This design was run with modified .lib files in place of the original ASAP7 PDK's. Gate delays, capacitances and power were changed (see the excerpt below), so these are not the results of the original ASAP7. The PDK's .lef, .gds and wire RC files are unchanged.

[config.mk]
export PLATFORM = asap7
export DESIGN_NAME = uart_tx
export DESIGN_NICKNAME = d
export VERILOG_FILES = /design/src/rtl/uart_tx.sv
export SDC_FILE = /design/constraint.sdc
export NUM_CORES = 1
export LEC_CHECK = 0
export BC_NLDM_LIB_FILES = /design/modified/asap7sc7p5t_AO_RVT_FF_nldm_211120.lib /design/modified/asap7sc7p5t_INVBUF_RVT_FF_nldm_220122.lib /design/modified/asap7sc7p5t_OA_RVT_FF_nldm_211120.lib /design/modified/asap7sc7p5t_SIMPLE_RVT_FF_nldm_211120.lib /design/modified/asap7sc7p5t_SEQ_RVT_FF_nldm_220123.lib
export BUFFER_PORTS_ARGS = -buffer_cell BUFx2_ASAP7_75t_R
export CORE_ASPECT_RATIO = 1.2
export CORE_UTILIZATION = 52
export CORNER = BC
export DETAILED_ROUTE_END_ITERATION = 10
export PLACE_DENSITY = 0.8
export SLEW_MARGIN = 20
export SYNTH_ARGS = -nofsm -noshare
export SYNTH_HDL_FRONTEND = slang
export SYNTH_SLANG_ARGS = --single-unit
[constraint.sdc]
# times in ps, capacitances in fF
create_clock -name clk -period 270 [get_ports clk]
set_input_delay 81 -clock clk [delete_from_list [all_inputs] [get_ports clk]]
set_output_delay 81 -clock clk [all_outputs]
set_load 0.5 [all_outputs]
[src/rtl/uart_tx.sv]
// uart_tx: 8N1 / 8E1 / 8O1 serial transmitter.
// A frame is accepted from IDLE when tx_en and txStart are both high. The
// byte is latched, then start, 8 data bits LSB first, an optional parity bit
// and one stop bit are shifted out, each bit lasting CLKS_PER_BIT cycles.
// All outputs are registered; tx is computed from the next-state values so
// the line changes in the same cycle the state does.
//
// state  | meaning
// -------+--------------------------------------------
// IDLE   | line high, waiting for an accepted request
// START  | start bit (tx=0)
// DATA   | data bits 0..7, LSB first
// PARITY | parity bit (only when PARITY_EN=1)
// STOP   | stop bit (tx=1); txDone pulses on exit

module uart_tx #(
    parameter int CLKS_PER_BIT = 16,
    parameter int PARITY_EN    = 0,
    parameter int PARITY_ODD   = 0
) (
    input  logic       clk,
    input  logic       rst,
    input  logic       tx_en,
    input  logic       txStart,
    input  logic [7:0] txData,
    output logic       tx,
    output logic       txDone,
    output logic       busy
);

    localparam int CNT_W = (CLKS_PER_BIT > 1) ? $clog2(CLKS_PER_BIT) : 1;
    localparam logic [CNT_W-1:0] BAUD_LAST = CNT_W'(CLKS_PER_BIT - 1);
    localparam logic PAR_INV = (PARITY_ODD != 0);
    localparam logic PAR_ON  = (PARITY_EN != 0);

    localparam logic [2:0] ST_IDLE   = 3'd0;
    localparam logic [2:0] ST_START  = 3'd1;
    localparam logic [2:0] ST_DATA   = 3'd2;
    localparam logic [2:0] ST_PARITY = 3'd3;
    localparam logic [2:0] ST_STOP   = 3'd4;

    logic [2:0]       state_q, state_d;
    logic [CNT_W-1:0] baud_q, baud_d;
    logic [2:0]       bit_idx_q, bit_idx_d;
    logic [7:0]       shift_q, shift_d;
    logic             tx_q, tx_d;
    logic             done_q, done_d;
    logic             busy_q, busy_d;
    logic             bit_end;

    assign bit_end = (baud_q == BAUD_LAST);

    // Next-state, counters and the registered output values.
    always_comb begin
        state_d   = state_q;
        baud_d    = bit_end ? '0 : baud_q + CNT_W'(1);
        bit_idx_d = bit_idx_q;
        shift_d   = shift_q;
        done_d    = 1'b0;

        case (state_q)
            ST_IDLE: begin
                baud_d    = '0;
                bit_idx_d = 3'd0;
                // The txDone cycle never accepts, guaranteeing an idle gap.
                if (!done_q && tx_en && txStart) begin
                    state_d = ST_START;
                    shift_d = txData;
                end
            end
            ST_START: begin
                if (bit_end) begin
                    state_d   = ST_DATA;
                    bit_idx_d = 3'd0;
                end
            end
            ST_DATA: begin
                if (bit_end) begin
                    if (bit_idx_q == 3'd7) begin
                        state_d = PAR_ON ? ST_PARITY : ST_STOP;
                    end else begin
                        bit_idx_d = bit_idx_q + 3'd1;
                    end
                end
            end
            ST_PARITY: begin
                if (bit_end) begin
                    state_d = ST_STOP;
                end
            end
            ST_STOP: begin
                if (bit_end) begin
                    state_d = ST_IDLE;
                    done_d  = 1'b1;
                end
            end
            default: begin
                state_d = ST_IDLE;
                baud_d  = '0;
            end
        endcase

        case (state_d)
            ST_START:  tx_d = 1'b0;
            ST_DATA:   tx_d = shift_d[bit_idx_d];
            ST_PARITY: tx_d = (^shift_d) ^ PAR_INV;
            default:   tx_d = 1'b1;
        endcase

        busy_d = (state_d != ST_IDLE);
    end

    // State and output registers; reset aborts any frame without txDone.
    always_ff @(posedge clk) begin
        if (rst) begin
            state_q   <= ST_IDLE;
            baud_q    <= '0;
            bit_idx_q <= 3'd0;
            shift_q   <= 8'd0;
            tx_q      <= 1'b1;
            done_q    <= 1'b0;
            busy_q    <= 1'b0;
        end else begin
            state_q   <= state_d;
            baud_q    <= baud_d;
            bit_idx_q <= bit_idx_d;
            shift_q   <= shift_d;
            tx_q      <= tx_d;
            done_q    <= done_d;
            busy_q    <= busy_d;
        end
    end

    assign tx     = tx_q;
    assign txDone = done_q;
    assign busy   = busy_q;

endmodule

[asap7_excerpts/config.mk]
# Some lines of asap7/config.mk
# The design's config.mk overrides what is set with ?=.
export DONT_USE_CELLS          = *x1p*_ASAP7* *xp*_ASAP7*
export DONT_USE_CELLS          += SDF* ICG*
export PLACE_DENSITY ?= 0.60
export MIN_ROUTING_LAYER       ?= M2
export MIN_CLK_ROUTING_LAYER   ?= M4
export MAX_ROUTING_LAYER       ?= M7
[asap7_excerpts/tech.lef]
# Some lines of asap7/lef/asap7_tech_1x_201209.lef
LAYER M2
  TYPE ROUTING ;
  DIRECTION HORIZONTAL ;
  WIDTH 0.018 ;
  PITCH 0.045 0.036 ;
END M2
LAYER M3
  TYPE ROUTING ;
  DIRECTION VERTICAL ;
  PITCH 0.036 ;
  WIDTH 0.018 ;
END M3
LAYER M4
  TYPE ROUTING ;
  DIRECTION HORIZONTAL ;
  PITCH 0.048 ;
  WIDTH 0.024 ;
END M4
LAYER M5
  TYPE ROUTING ;
  DIRECTION VERTICAL ;
  PITCH 0.048 ;
  WIDTH 0.024 ;
END M5
LAYER M6
  TYPE ROUTING ;
  DIRECTION HORIZONTAL ;
  PITCH 0.064 ;
  WIDTH 0.032 ;
END M6
LAYER M7
  TYPE ROUTING ;
  DIRECTION VERTICAL ;
  PITCH 0.064 ;
  WIDTH 0.032 ;
  TYPE ROUTING ;
  DIRECTION VERTICAL ;
END M7
# Some lines of asap7/lef/asap7sc7p5t_28_R_1x_220121a.lef
SITE asap7sc7p5t
  CLASS CORE ;
  SIZE 0.054 BY 0.270 ;
END asap7sc7p5t
[asap7_excerpts/setRC.tcl]
# Some lines of asap7/setRC.tcl
# Resistance in kohm and capacitance in fF, per um of wire. Final timing uses extracted values instead.
set_layer_rc -layer M2 -resistance 4.62311E-02 -capacitance 1.84542E-01
set_layer_rc -layer M3 -resistance 3.63251E-02 -capacitance 1.53955E-01
set_layer_rc -layer M4 -resistance 2.03083E-02 -capacitance 1.89434E-01
set_layer_rc -layer M5 -resistance 1.93005E-02 -capacitance 1.71593E-01
set_layer_rc -layer M6 -resistance 1.18619E-02 -capacitance 1.76146E-01
set_layer_rc -layer M7 -resistance 1.25311E-02 -capacitance 1.47030E-01
set_wire_rc -signal -resistance 3.23151E-02 -capacitance 1.73323E-01
set_wire_rc -clock -resistance 5.13971E-02 -capacitance 1.44549E-01
[asap7_excerpts/modified/cells.lib]
/* Modified .lib (not the original ASAP7 values) */
/* An excerpt, not the whole library; the values are the modified ones that the flow read. Cells:
   for some kinds of gate, the type with the most total area after synthesis of the first run. It
   also covers part of the worst setup path after layout of the first run. Delay tables are given
   for some arcs of that path, cut to the rows and columns near its slews and loads. The other
   tables are samples, cut to their first index points. Units and nominal conditions, the same in
   each file, are given once. Everything else is left out. */
/* /design/modified/asap7sc7p5t_AO_RVT_FF_nldm_211120.lib (modified) */
library (asap7sc7p5t_AO_RVT_FF_nldm_211120) {
  delay_model : table_lookup;
  capacitive_load_unit (1,ff);
  leakage_power_unit : "1pW";
  time_unit : "1ps";
  voltage_unit : "1V";
  nom_voltage : 0.77;
  lu_table_template (delay_template_7x7_x1) {
    variable_1 : input_net_transition;
    variable_2 : total_output_net_capacitance;
  }
  cell (AO32x1_ASAP7_75t_R) {
    area : 0.11664;
    leakage_power () {
      value : 63.2185;
    }
    pin (Y) {
      direction : output;
      function : "(A1 * A2 * A3) + (B1 * B2)";
      max_capacitance : 46.08;
    }
    pin (A1) {
      direction : input;
      capacitance : 0.539255;
    }
    pin (A2) {
      direction : input;
      capacitance : 0.455645;
    }
    pin (A3) {
      direction : input;
      capacitance : 0.501925;
    }
    pin (B1) {
      direction : input;
      capacitance : 0.471332;
    }
    pin (B2) {
      direction : input;
      capacitance : 0.429796;
    }
  }
  cell (AOI21x1_ASAP7_75t_R) {
    area : 0.11664;
    pin (Y) {
      direction : output;
      function : "(!A1 * !B) + (!A2 * !B)";
      max_capacitance : 23.04;
      timing () {
        related_pin : "A2";
        timing_sense : negative_unate;
        timing_type : combinational;
        cell_rise (delay_template_7x7_x1) {
          index_1 ("5, 10, 20, 40");
          index_2 ("1.44, 2.88, 5.76");
          values ( \
            "10.948, 15.2414, 23.7225", \
            "12.3688, 16.6585, 25.1357", \
            "14.8075, 19.445, 28.0059", \
            "18.3612, 23.7574, 33.3193" \
          );
        }
      }
    }
    pin (A1) {
      direction : input;
      capacitance : 1.2026;
    }
    pin (A2) {
      direction : input;
      capacitance : 1.05708;
    }
    pin (B) {
      direction : input;
      capacitance : 1.20437;
    }
  }
}
/* /design/modified/asap7sc7p5t_INVBUF_RVT_FF_nldm_220122.lib (modified) */
library (asap7sc7p5t_INVBUF_RVT_FF_nldm_211120) {
  lu_table_template (delay_template_7x7_x1) {
    variable_1 : input_net_transition;
    variable_2 : total_output_net_capacitance;
  }
  cell (BUFx2_ASAP7_75t_R) {
    area : 0.0729;
    leakage_power () {
      value : 39.1404;
    }
    pin (Y) {
      direction : output;
      function : "A";
      max_capacitance : 92.16;
      timing () {
        related_pin : "A";
        timing_sense : positive_unate;
        timing_type : combinational;
        cell_rise (delay_template_7x7_x1) {
          index_1 ("5, 10, 20");
          index_2 ("1.44, 2.88");
          values ( \
            "12.3197, 14.54", \
            "13.8, 16.0146", \
            "16.4234, 18.6242" \
          );
        }
      }
    }
    pin (A) {
      direction : input;
      capacitance : 0.525108;
    }
  }
  cell (INVx1_ASAP7_75t_R) {
    area : 0.04374;
    leakage_power () {
      value : 16.9604;
    }
    pin (Y) {
      direction : output;
      function : "!A";
      max_capacitance : 46.08;
      timing () {
        related_pin : "A";
        timing_sense : negative_unate;
        timing_type : combinational;
        cell_rise (delay_template_7x7_x1) {
          index_1 ("5, 10, 20");
          index_2 ("0.72, 1.44, 2.88");
          values ( \
            "4.73622, 6.5371, 10.0635", \
            "6.08402, 8.07062, 11.5811", \
            "7.99143, 10.6302, 14.7884" \
          );
        }
      }
    }
    pin (A) {
      direction : input;
      capacitance : 0.629019;
    }
  }
}
/* /design/modified/asap7sc7p5t_OA_RVT_FF_nldm_211120.lib (modified) */
library (asap7sc7p5t_OA_RVT_FF_nldm_211120) {
  lu_table_template (delay_template_7x7_x1) {
    variable_1 : input_net_transition;
    variable_2 : total_output_net_capacitance;
  }
  cell (OA211x2_ASAP7_75t_R) {
    area : 0.11664;
    leakage_power () {
      value : 52.7376;
    }
    pin (Y) {
      direction : output;
      function : "(A1 * B * C) + (A2 * B * C)";
      max_capacitance : 92.16;
      timing () {
        related_pin : "A1";
        timing_sense : positive_unate;
        timing_type : combinational;
        cell_fall (delay_template_7x7_x1) {
          index_1 ("10, 20, 40");
          index_2 ("1.44, 2.88");
          values ( \
            "20.1085, 22.5145", \
            "21.9621, 24.3536", \
            "25.4823, 27.9201" \
          );
        }
      }
    }
    pin (A1) {
      direction : input;
      capacitance : 0.595283;
    }
    pin (A2) {
      direction : input;
      capacitance : 0.627461;
    }
    pin (B) {
      direction : input;
      capacitance : 0.480719;
    }
    pin (C) {
      direction : input;
      capacitance : 0.491987;
    }
  }
}
/* /design/modified/asap7sc7p5t_SIMPLE_RVT_FF_nldm_211120.lib (modified) */
library (asap7sc7p5t_SIMPLE_RVT_FF_nldm_250407) {
  lu_table_template (delay_template_7x7) {
    variable_1 : input_net_transition;
    variable_2 : total_output_net_capacitance;
  }
  power_lut_template (power_template_7x7) {
    variable_1 : input_transition_time;
    variable_2 : total_output_net_capacitance;
  }
  cell (AND2x2_ASAP7_75t_R) {
    area : 0.08748;
    cell_leakage_power : 64.8865;
    leakage_power () {
      value : 64.8865;
    }
    pin (Y) {
      direction : output;
      function : "(A * B)";
      max_capacitance : 92.16;
      timing () {
        related_pin : "A";
        timing_sense : positive_unate;
        timing_type : combinational;
        cell_rise (delay_template_7x7) {
          index_1 ("5, 10");
          index_2 ("1.44, 2.88");
          values ( \
            "17.5918, 20.604", \
            "18.766, 21.7753" \
          );
        }
      }
    }
    pin (A) {
      direction : input;
      capacitance : 0.639046;
    }
    pin (B) {
      direction : input;
      capacitance : 0.652022;
    }
  }
  cell (NAND2x1_ASAP7_75t_R) {
    area : 0.08748;
    cell_leakage_power : 43.8137;
    leakage_power () {
      value : 43.8137;
    }
    pin (Y) {
      direction : output;
      function : "(!A) + (!B)";
      max_capacitance : 46.08;
      timing () {
        related_pin : "A";
        timing_sense : negative_unate;
        timing_type : combinational;
        cell_rise (delay_template_7x7) {
          index_1 ("5, 10");
          index_2 ("0.72, 1.44, 2.88");
          values ( \
            "7.21209, 9.0742, 12.6938", \
            "8.7364, 10.6096, 14.2539" \
          );
        }
      }
      internal_power () {
        related_pin : "B";
        rise_power (power_template_7x7) {
          index_1 ("5, 10, 20");
          index_2 ("0.72, 1.44");
          values ( \
            "0.277121, 0.302983", \
            "0.252751, 0.275189", \
            "0.244135, 0.257559" \
          );
        }
      }
    }
    pin (A) {
      direction : input;
      capacitance : 1.17609;
    }
    pin (B) {
      direction : input;
      capacitance : 1.1778;
    }
  }
  cell (NOR2x1_ASAP7_75t_R) {
    area : 0.08748;
    cell_leakage_power : 16.0555;
    leakage_power () {
      value : 16.0555;
    }
    pin (Y) {
      direction : output;
      function : "(!A * !B)";
      max_capacitance : 46.08;
      timing () {
        related_pin : "A";
        timing_sense : negative_unate;
        timing_type : combinational;
        cell_fall (delay_template_7x7) {
          index_1 ("20, 40, 80, 160");
          index_2 ("2.88, 5.76");
          values ( \
            "13.3383, 18.7289", \
            "17.2588, 23.6743", \
            "22.5129, 30.93", \
            "29.5076, 40.6164" \
          );
        }
      }
    }
    pin (A) {
      direction : input;
      capacitance : 0.81708;
    }
    pin (B) {
      direction : input;
      capacitance : 0.828143;
    }
  }
  cell (OR3x1_ASAP7_75t_R) {
    area : 0.08748;
    cell_leakage_power : 40.0437;
    leakage_power () {
      value : 40.0437;
    }
    pin (Y) {
      direction : output;
      function : "(A) + (B) + (C)";
      max_capacitance : 46.08;
    }
    pin (A) {
      direction : input;
      capacitance : 0.758286;
    }
    pin (B) {
      direction : input;
      capacitance : 0.711297;
    }
    pin (C) {
      direction : input;
      capacitance : 0.749671;
    }
  }
  cell (OR4x1_ASAP7_75t_R) {
    area : 0.10206;
    pin (Y) {
      direction : output;
      function : "(A) + (B) + (C) + (D)";
      max_capacitance : 46.08;
      timing () {
        related_pin : "C";
        timing_sense : positive_unate;
        timing_type : combinational;
        cell_fall (delay_template_7x7) {
          index_1 ("20, 40, 80");
          index_2 ("0.72, 1.44");
          values ( \
            "39.5701, 43.6678", \
            "43.8246, 48.0772", \
            "50.4676, 54.8306" \
          );
        }
      }
    }
    pin (A) {
      direction : input;
      capacitance : 0.762039;
    }
    pin (B) {
      direction : input;
      capacitance : 0.711828;
    }
    pin (C) {
      direction : input;
      capacitance : 0.710307;
    }
    pin (D) {
      direction : input;
      capacitance : 0.731314;
    }
  }
  cell (XNOR2x2_ASAP7_75t_R) {
    area : 0.16038;
    cell_leakage_power : 86.4444;
    leakage_power () {
      value : 86.4444;
    }
    pin (Y) {
      direction : output;
      function : "(A * B) + (!A * !B)";
      max_capacitance : 92.16;
      timing () {
        related_pin : "A";
        timing_sense : non_unate;
        timing_type : combinational;
        cell_rise (delay_template_7x7) {
          index_1 ("5, 10");
          index_2 ("1.44, 2.88");
          values ( \
            "15.9662, 17.7121", \
            "16.8558, 18.6059" \
          );
        }
      }
      internal_power () {
        related_pin : "B";
        rise_power (power_template_7x7) {
          index_1 ("5, 10");
          index_2 ("1.44, 2.88");
          values ( \
            "1.7297, 1.757", \
            "1.71318, 1.73884" \
          );
        }
      }
    }
    pin (A) {
      direction : input;
      capacitance : 1.20129;
    }
    pin (B) {
      direction : input;
      capacitance : 1.12592;
    }
  }
}
/* /design/modified/asap7sc7p5t_SEQ_RVT_FF_nldm_220123.lib (modified) */
library (asap7sc7p5t_SEQ_RVT_FF_nldm_220123) {
  lu_table_template (delay_template_7x7) {
    variable_1 : input_net_transition;
    variable_2 : total_output_net_capacitance;
  }
  power_lut_template (passive_power_template_7x1) {
    variable_1 : input_transition_time;
  }
  cell (DFFHQNx1_ASAP7_75t_R) {
    area : 0.2916;
    leakage_power () {
      value : 111.517;
    }
    pin (QN) {
      direction : output;
      function : "IQN";
      max_capacitance : 46.08;
      timing () {
        related_pin : "CLK";
        timing_sense : non_unate;
        timing_type : rising_edge;
        cell_fall (delay_template_7x7) {
          index_1 ("10, 20, 40, 80");
          index_2 ("0.72, 1.44, 2.88");
          values ( \
            "31.7212, 35.0781, 40.5093", \
            "34.2733, 37.6311, 43.0566", \
            "37.9696, 41.317, 46.7413", \
            "42.8302, 46.1805, 51.6018" \
          );
        }
      }
    }
    pin (CLK) {
      direction : input;
      capacitance : 0.448929;
      internal_power () {
        when : "(!D * !QN)";
        fall_power (passive_power_template_7x1) {
          index_1 ("5, 10, 20");
          values ( \
            "0.985416, 0.977462, 0.970383" \
          );
        }
      }
    }
    pin (D) {
      direction : input;
      capacitance : 0.534361;
    }
    ff (IQN,IQNN) {
      clocked_on : "CLK";
      next_state : "!D";
    }
  }
}
(results with the modified .lib)
# Word-level counts from Yosys, hierarchy flattened
# Cells that the tools add are included.
word_totals:
  register_bits: 21
  output_inout_bits: 3
op_classes:
  n_lt_le_gt_ge: 1
  addsub: 2
  n_mux: 17
  n_bitwise: 2
  n_reduce_logical: 9
  n_eq_ne: 9
ops:
  columns: ["cell", "n"]
  rows:
  - ["$mux 3", 9]
  - ["$mux 8", 2]
  - ["$pmux 3 s5", 1]
  - ["$eq 3x2->1 const B", 4]
  - ["$pmux 3 s3", 1]
  - ["$reduce_xor 8->1", 1]
  - ["$eq 3x1->1 const B", 2]
  - ["$eq 3x3->1 const B", 2]
  - ["$add 4x1->4 const B", 1]
  - ["$eq 4x4->1 const B", 1]
  - ["$lt 3x4->1 const B", 1]
  - ["$reduce_or 4->1", 1]
  - ["$add 3x1->3 const B", 1]
  - ["$bmux 1 s3", 1]
  - ["$logic_not 3->1", 1]
  - ["$pmux 1 s3", 1]
  - ["$reduce_bool 3->1", 1]
  - ["$reduce_or 3->1", 1]
  - ["$logic_and 1x1->1", 2]
  - ["$mux 1", 2]
  - ["$not 1->1", 2]
  - ["$reduce_or 2->1", 1]
  - ["$logic_not 1->1", 1]

# Depth between registers and ports, before layout
# Gate-level depths: netlist of the first run.
logic_depth:
  depth_word: 8
  ltp_mapped: 9
  depth_no_buf: 7

# Worst setup path before layout of the first run
# OpenSTA, ideal clock, no wires.
synth_timing:
  path_kind: "register to register"
  start: "reg baud_q[0]"
  end: "reg tx_q, in the netlist tx"
  n_path_buf: 1
  path_stages_with_launch: 8
  synth_period_minus_slack_ps: 262.7
  t_arrival_ps: 253.2
  path_slack_ps: 7.3
  setup_time_ps: 9.5
  path_cell_list: "DFFHQNx1 -> OR4x1 -> BUFx6f -> OR4x1 -> AO22x2 -> OA211x2 -> OR3x1 -> AO221x1"
synth_between:
  elab_chain_cells: 6
  word_cells_on_any_way: 15
  cone_classes: "eq/ne: 4; mux: 11"
synth_rtl:
  columns: ["element", "line", "text"]
  rows:
  - ["start: declaration", "43", "logic [CNT_W-1:0] baud_q, baud_d;"]
  - ["start signal: assignment", "125", "baud_q <= baud_d;"]
  - ["$eq 4x4->1 *", "51", "assign bit_end = (baud_q == BAUD_LAST);"]
  - ["$mux 3, on equally long branches", "78, 72", null]
  - ["$pmux 3 s3", "61", "case (state_q)"]
  - ["$bmux 1 s3", "105", "ST_DATA: tx_d = shift_d[bit_idx_d];"]
  - ["$mux 1 (implied by the code)", "105", null]
  - ["$pmux 1 s3 *", "103", "case (state_d)"]
  - ["end signal: assignment", "128", "tx_q <= tx_d;"]
  - ["end: declaration", "46", "logic tx_q, tx_d;"]
# Mark *: on every way between the ends. The rest lies on a longest branch, timed or not. The select of a mux whose other input is x is not followed.
# A chain may end at the register's enable or synchronous reset.

# Final worst setup path of the first run
layout_timing:
  start: "reg baud_q[2]"
  end: "reg tx_q, in the netlist tx"
# The elaborated chain is that of the path after synthesis.

# Use of the excerpt's cells after synthesis of the first run
synth_cell_usage:
  columns: ["cell", "n", "total_area_um2"]
  rows:
  - ["DFFHQNx1", 21, 6.124]
  - ["XNOR2x2", 11, 1.764]
  - ["NAND2x1", 12, 1.050]
  - ["OA211x2", 9, 1.050]
  - ["NOR2x1", 10, 0.875]
  - ["AND2x2", 9, 0.787]
  - ["OR3x1", 9, 0.787]
  - ["INVx1", 12, 0.525]
  - ["AO32x1", 3, 0.350]
  - ["AOI21x1", 3, 0.350]
  - ["OR4x1", 3, 0.306]
  - ["BUFx2", 4, 0.292]
  - ["types not in the excerpt (12)", 29, 3.412]
  - ["total", 135, 17.671]

# Slew, load and delay along the final worst setup path of the first run
# Extracted parasitics: loads include the wires, and delays are computed at the effective capacitance, not at the whole load.
layout_launch:
  path_kind: "register to register"
  launch_clock_arrival_ps: 31.6
layout_arcs:
  columns: ["cell", "pins", "edges", "input_wire_delay_ps", "input_slew_ps", "fanout", "output_load_fF", "cell_delay_ps"]
  rows:
  - ["DFFHQNx1", "CLK->QN", "rise->fall", 0.0, 22.8, 2, 1.57, 38.6]
  - ["OR4x1", "D->Y", "fall->fall", 0.1, 17.0, 5, 4.06, 54.3]
  - ["OR4x1", "C->Y", "fall->fall", 0.4, 39.6, 1, 1.28, 47.0]
  - ["AOI21x1", "A2->Y", "fall->rise", 0.2, 19.1, 5, 4.44, 23.5]
  - ["NOR2x1", "A->Y", "rise->fall", 0.7, 42.0, 5, 3.56, 19.0]
  - ["OA211x2", "A1->Y", "fall->fall", 0.2, 23.0, 1, 0.81, 21.4]
  - ["OR3x1", "C->Y", "fall->fall", 0.1, 8.2, 1, 0.60, 28.4]
  - ["AO221x1", "A1->Y", "fall->fall", 0.0, 11.4, 1, 0.61, 24.7]
layout_path_end:
  t_arrival_ps: 290.2
  t_required_ps: 303.4
  path_slack_ps: 13.2

(results with the modified .lib)
==> impl_results.md, run 1 <==
* Status: finished clean
* Area of the die at approximately 61 um2
* Seq/Total Area, Yosys at 0.347
* Ys async rst share at 0
* Rel. slew slack at 0.779
* Vias/cell at just over 6
* Hold Path Class: reg -> reg
* M3 WL post-DR at 170 um
* Worst VDD drop at 7180 uV
* Total Wirelength at 297 um
* Antenna cell count at 0
* Filler cells at 190
* Syn Nets at 147
* Placer Congestion at 0.490
* Final Hold Fails at 0
* R2R cell count at 7
* Post-CTS Hold Buffers at 0
* M2 wire length at 98 um
* Clk root buf: BUFx2
* # resized after CTS at 0
* Fin crit period at around 260 ps
* Post-synth design cell area at between 15 and 20 um2
* Slew Limit Fails at 0
* Remaining antenna violation count at 0
* Most used DFF post-synth: DFFHQNx1
* GR Util All Layers at 0.0665
* Vias in the first global route at 1,250
* Total CTS buffers at 3
* MaxCap Viol Count at 0
* Initial core utilization at 0.538
* CTS tree: built
* Insertion delay of the later-clocked pin in the worst-skew pair at 32 ps
* Setup tns final at 0 ps
* Worst-Margin Slew at 70.8 ps
* Setup violations, final at 0
* Vias post-DR at 1,244
* Max Clk Rate at 3890 MHz
* Die Wd at 7.32 um
* Clk_skew at 2.52 ps
* H-tree depth at 1
* First-pass GRT wire length at just over 500 um
* Number of nets in the layout at 169
* Area contributors post-synth: DFFHQNx1 35%, XNOR2x2 10%, NAND2x1 5.9%, OA211x2 5.9%, NOR2x1 5.0%
* Hold Crit Endpoint: baud_q[0]
* R2r startpoint: baud_q[2]
* Count leader, synth: DFFHQNx1
* Area grow syn2layout at 17.7%
* Setup crit start kind: register
* Core Util, Final at 0.633
* Post-synth top area cell: DFFHQNx1
* Clock sink total at 21
* First DRT Iteration DRCs at between 50 and 60
* DRC violations left at 0
* Post-synth cell types at 24
* Clock Pin Slew Worst Setup and Hold Paths at 23 ps
* Core Area at 32.9 um2
* Share of layout cells above drive strength 1 at 0.423
* RSZ-0062 raised after global routing: no
* Site Rows at 23
* Synth cell count leaders: 21 x DFFHQNx1, 12 x INVx1, 12 x NAND2x1, 11 x XNOR2x2, 10 x NOR2x1
* CP arrival at slightly below 300 ps
* Min-delay src: baud_q[0]
* Worst reg-to-reg setup slack at roughly 13 ps
* Crit path kind: reg -> reg
* Avg Synthesized Cell Area at 0.131 um2
* Crit share post-route at 0.951
* Routed wl M4 at 19 um
* WHS Path Cells at 2
* WL/cell at 1.47 um
* Die Ht at 8.39 um
* FF-to-FF End: tx
* Cell Pwr Density at 15,600 mW/mm2
* Post-DP HPWL at 242 um
* Clock Path Buffers at 2
* GRT overflow at 0
* IO Count at 15
* PortBufs at 14
* Top cell type's share of synthesized area at 0.347
* CP Capture Type: register
* Leakage power at 8.20 nW
* Critical Path RT at 303 ps
* Seq cells post-synth at 21
* Yosys warns at 1
* Cells after Synth at 135
* CP Max Fanout at 5
* Largest net degree at the start of global routing at 16
* Uppermost layer routed: M5
* Drt pass-1 iters at 2
* Post-CTS setup buffers at 0
[power breakdown]
group / switching [mW] / total (mW) / leakage, nW / internal [mW]
sequential: 0.00420 / 0.170 / 2.52 / 0.166
combinational: 0.0245 / 0.0733 / 5.52 / 0.0487
clock: 0.0332 / 0.0813 / 0.161 / 0.0481
[area by class of cell]
cell class | instances | area, um2 | area share
clock buffer | 4 | 0.452 | 0.0217
inverter | 12 | 0.525 | 0.0252
multi-input combinational | 97 | 10.6 | 0.509
sequential | 21 | 6.12 | 0.294
tap | 46 | 1.34 | 0.0645
timing repair buffer | 22 | 1.78 | 0.0855
[critical path, stage by stage, from the launching register on]
cell and delay (ps):
DFFHQNx1 39, OR4x1 54, OR4x1 47, AOI21x1 24
NOR2x1 19, OA211x2 21, OR3x1 28, AO221x1 25
[sequential cells by signal (all words and copies together) (netlist names)]
signal and cells:
shift_q 8, bit_idx_q 3, state_q 3, baud_q 4, txDone 1, tx 1
busy 1
[layout by cell type (no fill, tap or decap), drive strengths merged]
master / instances
BUF: 26
DFFHQN: 21
INV: 12
NAND2: 12
XNOR2: 11
NOR2: 10
AND2: 9
OR3: 9
OA211: 9
AND3: 6
OA21: 5
XOR2: 4
OR4: 3
AO32: 3
AOI21: 3
AO21: 3
AND4: 2
OAI21: 2
OR5: 2
AOI22: 1
AO22: 1
OA31: 1
AO221: 1
[worst max path at each step]
stage	startpoint	end	depth (start not counted)
2_1_floorplan	baud_q[0]	tx	7
3_3_place_gp	txStart	tx	9
3_5_place_dp	txStart	tx	9
4_1_cts	baud_q[1]	tx	7
5_1_grt	baud_q[1]	tx	7
6_report	baud_q[2]	tx	7
[metal layers]
layer,up-vias,global-route usage
M7,-,0
M6,0,0
M5,0,0.0216
M4,12,0.0196
M3,68,0.157
M2,655,0.121
M1,509,-
[stage by stage]
stage	cell area, um2	power [mW]	worst slack (ps)	cells	hold WS [ps]
after floorplan	17.7	0.238	7.34	135	47.0
after global placement	20.4	0.249	10.2	198	52.1
after detailed placement	20.4	0.250	6.49	198	54.0
after CTS	20.8	0.326	15.4	202	54.8
after global routing	20.8	0.332	7.58	202	56.0
final	20.8	0.325	13.2	202	53.5
[cells by family after synthesis]
family | Yosys count | share of synthesized area
compound gates | 29 | 0.193
xor+xnor | 15 | 0.136
buf+inv | 17 | 0.0545
flops | 21 | 0.347
simple gates | 53 | 0.270
Power figures use the tool's default switching activity.
==> run 2, diff against run 1 <==
- BUFFER_PORTS_ARGS: -buffer_cell BUFx2_ASAP7_75t_R -> -buffer_cell BUFx4_ASAP7_75t_R
- CORE_ASPECT_RATIO: 1.2 -> unset
(results with the modified .lib)
==> run 2 against run 1 <==
  * Final area about the same
  * Register-to-register slack about the same
  * Via count down 1.2%
  * Routed wire length down 3.4%
  * Critical path type unchanged
  * Critical endpoint unchanged
  * Global-route usage down 0.17 points
==> impl_results.md, run 2 (same netlist as run 1, synthesis figures left out) <==
* Commonest non-fill, non-tap cells in the layout: 21 x DFFHQNx1, 14 x BUFx4, 12 x INVx1, 12 x NAND2x1, 11 x XNOR2x2
* Remaining antenna violation count at 0
* R2R cell count at 7
* Worst-Margin Slew at approximately 70 ps
* Slew Limit Fails at 0
* DRC violations left at 0
* Reg with most FFs: shift_q
* H-tree depth at 1
* DP Worst Slack at 2.02 ps
* Share of layout cells above drive strength 1 at 0.416
* Crit share post-route at 0.953
* Critical Path RT at 302 ps
* Crit path kind: reg -> reg
* Post-CTS setup buffers at 0
* Setup ws final at 12.7 ps
* Most common cell after layout, fill and taps aside: DFFHQNx1
* Max Clk Rate at 3890 MHz
* Area of the die at 61.3 um2
* GR Util All Layers at 0.0648
* Post-CTS Hold Buffers at 0
* CP arrival at 289 ps
* Total power draw at 0.303 mW
* Clk_skew at 2.10 ps
* Worst VDD drop at 6510 uV
* Register area at 6.12 um2
* Top flop regs: shift_q (8), baud_q (4)
* Hold Path Class: reg -> reg
* Fin crit period at 257 ps
* Leakage power at a little over 8 nW
* Number of nets in the layout at 167
* Total CTS buffers at 3
* Final Non-Filler Cells at 196
* Rel. slew slack at 0.784
* M2 wire length at 114 um
* Final Hold Fails at 0
* First-pass GRT wire length at 512 um
* GRT overflow at 0
* IO Count at 15
* Largest net degree at the start of global routing at 16
* Min-delay src: baud_q[2]
* Vias post-DR at 1,229
* Site Rows at 21
* Placed cells at between 150 and 200
* WHS Path Cells at 2
* Placer Congestion at ~0.47
* CTS tree: built
* Die Ht at 7.83 um
* MaxCap Viol Count at 0
* Antenna cell count at 0
* R2r startpoint: baud_q[2]
* Filler cells at 180
* M3 WL post-DR at 139 um
* Drt pass-1 iters at 4
* Routed wl M4 at 22 um
* Clock Path Buffers at 2
* Final hold slack at 49.4 ps
* Setup tns final at 0 ps
* Max reg flops at 8
* Setup violations, final at 0
* Die Wd at 7.83 um
* Clock Pin Slew Worst Setup and Hold Paths at 22 ps
* Core Area at 32.8 um2
* CP Capture Type: register
* Worst reg-to-reg setup slack at between 10 and 15 ps
* First DRT Iteration DRCs at 53
* Hold Crit Endpoint: baud_q[2]
* Vias in the first global route at 1,236
* Insertion delay of the later-clocked pin in the worst-skew pair at 31 ps
* RSZ-0062 raised after global routing: no
* Core Util, Final at 0.636
* WL/cell at 1.46 um
* Clk root buf: BUFx2
* Status: finished clean
* Cell Pwr Density at approximately 15,000 mW/mm2
* Setup crit start kind: register
* CP Max Fanout at 5
* Post-DP HPWL at approximately 230 um
* FF-to-FF End: tx
* Area grow syn2layout at 17.8%
* Placed cell areas at approximately 21 um2
* Total Wirelength at 287 um
* PortBufs at 14
* Clock sink total at 21
* Multi-input logic area at 10.6 um2
* # resized after CTS at 0
* Vias/cell at 6.27
* Initial core utilization at 0.539
* Final Cell Area at 20.8 um2
run 2: area by class of cell:
class,instances,share of cell area
clock buffer,4,0.0140
timing repair buffer,20,0.0994
inverter,12,0.0252
sequential,21,0.294
multi-input combinational,97,0.508
tap,42,0.0588
run 2: worst max path at each step:
stage              start  endpoint  slack, ps
2_1_floorplan  baud_q[0]        tx          7
5_1_grt        baud_q[2]        tx          7
3_3_place_gp     txStart        tx          6
4_1_cts        baud_q[2]        tx         13
3_5_place_dp     txStart        tx          2
6_report       baud_q[2]        tx         13
run 2: report_power, final:
| group | internal, mW | switching (mW) |
|---|---|---|
| combinational | 0.0524 | 0.0249 |
| sequential | 0.166 | 0.00417 |
| clock | 0.0238 | 0.0315 |
run 2: layer usage:
layer	global-route usage	vias up	share of wire
M7	0	-	0
M6	0	0	0
M5	0.0245	0	0.035
M4	0.0201	11	0.077
M3	0.132	55	0.48
M2	0.140	658	0.40
M1	-	505	-
run 2: critical path, stage by stage, from the launching register on:
cell and delay [ps]:
DFFHQNx1 45, OR4x1 49, OR4x1 44, AOI21x1 24, NOR2x1 19, OA211x2 22
OR3x1 29, AO221x1 25
==> run 3, diff against run 2 <==
- clock period: 270 -> 230 ps (I/O delays scaled with it)
(results with the modified .lib)
==> run 3 against run 2 <==
  * The run now ends with setup timing unresolved
  * Sequential share of layout area shrank 2.3 points
  * Utilization grew 5.6 points
  * Clock skew grew 0.26 ps
  * Routed wire length grew 4.2%
  * Cell count grew 10%
  * Register-to-register slack lost 28 ps
  * Final area grew 8.8%
==> impl_results.md, run 3 (same netlist as run 1, synthesis figures left out) <==
* Share of layout cells above drive strength 1 at 0.494
* Placer Congestion at 0.478
* Slowest CP cell: OR4x1
* Clock Path Buffers at 2
* Status: finished, violations left
* Clock Pin Slew Worst Setup and Hold Paths at 23 ps
* Setup violations, final at 1
* PortBufs at 14
* GRT overflow at 0
* Top flop regs: shift_q (8), baud_q (4)
* Critical Path RT at 255 ps
* Most common cell after layout, fill and taps aside: BUFx3
* Site Rows at 21
* Antenna cell count at 0
* Crit share post-route at 1.07
* First-pass GRT wire length at 518 um
* Vias post-DR at between 1,000 and 1,500
* Routed wl M4 at 19 um
* M2 wire length at about 130 um
* Max Clk Rate at just over 4000 MHz
* Worst VDD drop at 8340 uV
* Filler cells at 177
* Critical Path Max Stage Delay at 50 ps
* CTS tree: built
* Slew Limit Fails at 0
* Max reg flops at 8
* Cell Pwr Density at 16,000 mW/mm2
* Final Non-Filler Cells at around 220
* Die Ht at 7.83 um
* Final Hold Fails at 0
* DRC violations left at 0
* GR Util All Layers at 0.0659
* Setup tns final at -15.8 ps
* MaxCap Viol Count at 0
* Core Area at 32.8 um2
* CP Capture Type: register
* Drt pass-1 iters at 2
* Fin crit period at 246 ps
* WL/cell at approximately 1.4 um
* Total CTS buffers at 3
* Post-DP HPWL at 244 um
* Worst-Margin Slew at between 40 and 50 ps
* Initial core utilization at 0.539
* Remaining antenna violation count at 0
* Leakage power at 9.45 nW
* CP cell instances: OR4x1 -> OR4x1 -> AOI21x1 -> BUFx6f -> OR3x1 -> OA211x2 -> OR3x1 -> AO221x1
* CP Max Fanout at 4
* Clk root buf: BUFx2
* Setup crit start kind: register
* IO Count at 15
* Hold Path Class: in -> reg
* RSZ-0062 raised after global routing: yes
* First DRT Iteration DRCs at 23
* CP arrival at 271 ps
* Failing checks: setup timing
* Area grow syn2layout at 28.1%
* Die Wd at 7.83 um
* Post-CTS Hold Buffers at 0
* H-tree depth at 1
* Insertion delay of the later-clocked pin in the worst-skew pair at 32 ps
* Reg with most FFs: shift_q
* Vias in the first global route at 1,251
* Setup ws final at -15.8 ps
* Total Wirelength at 299 um
* Largest net degree at the start of global routing at 13
* Area of the die at 61.3 um2
* Rel. slew slack at 0.847
* Commonest non-fill, non-tap cells in the layout: 24 x BUFx3, 20 x DFFHQNx1, 14 x BUFx4, 12 x INVx1, 12 x NAND2x1
* Placed cells at 210
* Crit path kind: reg -> reg
* M3 WL post-DR at 145 um
* Clk_skew at 2.36 ps
* Vias/cell at 5.94
* Clock sink total at 21
* Number of nets in the layout at 187
[run 3: changes by cell type in the layout (fill, tap and decap cells not counted)]
cell,before,now
BUFx3,4,24
DFFHQNx1,21,20
DFFHQNx2,0,1
NOR2x1,10,9
NOR2x2,0,1
[run 3: worst max-delay path, delay by kind of cell, from the launching register on]
kind / cells / cell delay [ps]
AO/OA/AOI/OAI: 3 / 58
buffers and inverters: 1 / 16
flip-flops: 1 / 39
AND/OR/NAND/NOR: 4 / 126
[run 3: final cells by class]
| type | instances | area (um2) | area share |
|---|---|---|---|
| repair buffers | 40 | 3.82 | 0.169 |
| flip-flops and latches | 21 | 6.14 | 0.271 |
| inverters | 12 | 0.525 | 0.0232 |
| multi-input cells | 97 | 10.6 | 0.470 |
| clock buffers | 4 | 0.292 | 0.0129 |
| well taps | 42 | 1.22 | 0.0541 |
[run 3: final timing paths]
kind         startpoint      endpoint  slack, ps  cells after the start
max           baud_q[1]            tx        -16                      8
min                 rst  bit_idx_q[2]         47                      2
min reg2reg  shift_q[1]    shift_q[1]         57                      2
max reg2reg   baud_q[1]            tx        -16                      8
[run 3: what timing repair did]
action / in CTS / in global routing
gates resized for setup: 0 / 1
setup buffers: 2 / 0
endpoints found under the hold margin: 0 / 0
setup endpoints to repair: 1 / 1
pin swaps: 6 / 6
[run 3: per-stage QoR]
step           setup slack [ps]   util  hold WS (ps)  total power [mW]  area, um2
3_3_place_gp              -21.9  0.675          55.1             0.302       22.1
5_1_grt                   -21.9  0.691          45.7             0.369       22.6
4_1_cts                   -17.7  0.689          46.3             0.362       22.6
2_1_floorplan             -29.9      -          47.0             0.279       17.7
6_report                  -15.8  0.691          46.7             0.362       22.6
3_5_place_dp              -23.3  0.675          55.9             0.303       22.1
[run 3: layer usage]
metal	global-route usage	up-vias	part of all wire
M7	0	-	0
M6	0	0	0
M5	0.0187	0	0.023
M4	0.0222	9	0.064
M3	0.132	44	0.48
M2	0.149	684	0.42
M1	-	545	-
[run 3: power by group]
group	internal (mW)	total [mW]	leakage [nW]	switching (mW)
Combinational	0.0663	0.0968	6.82	0.0305
Clock	0.0280	0.0654	0.0783	0.0375
Sequential	0.195	0.199	2.55	0.00451
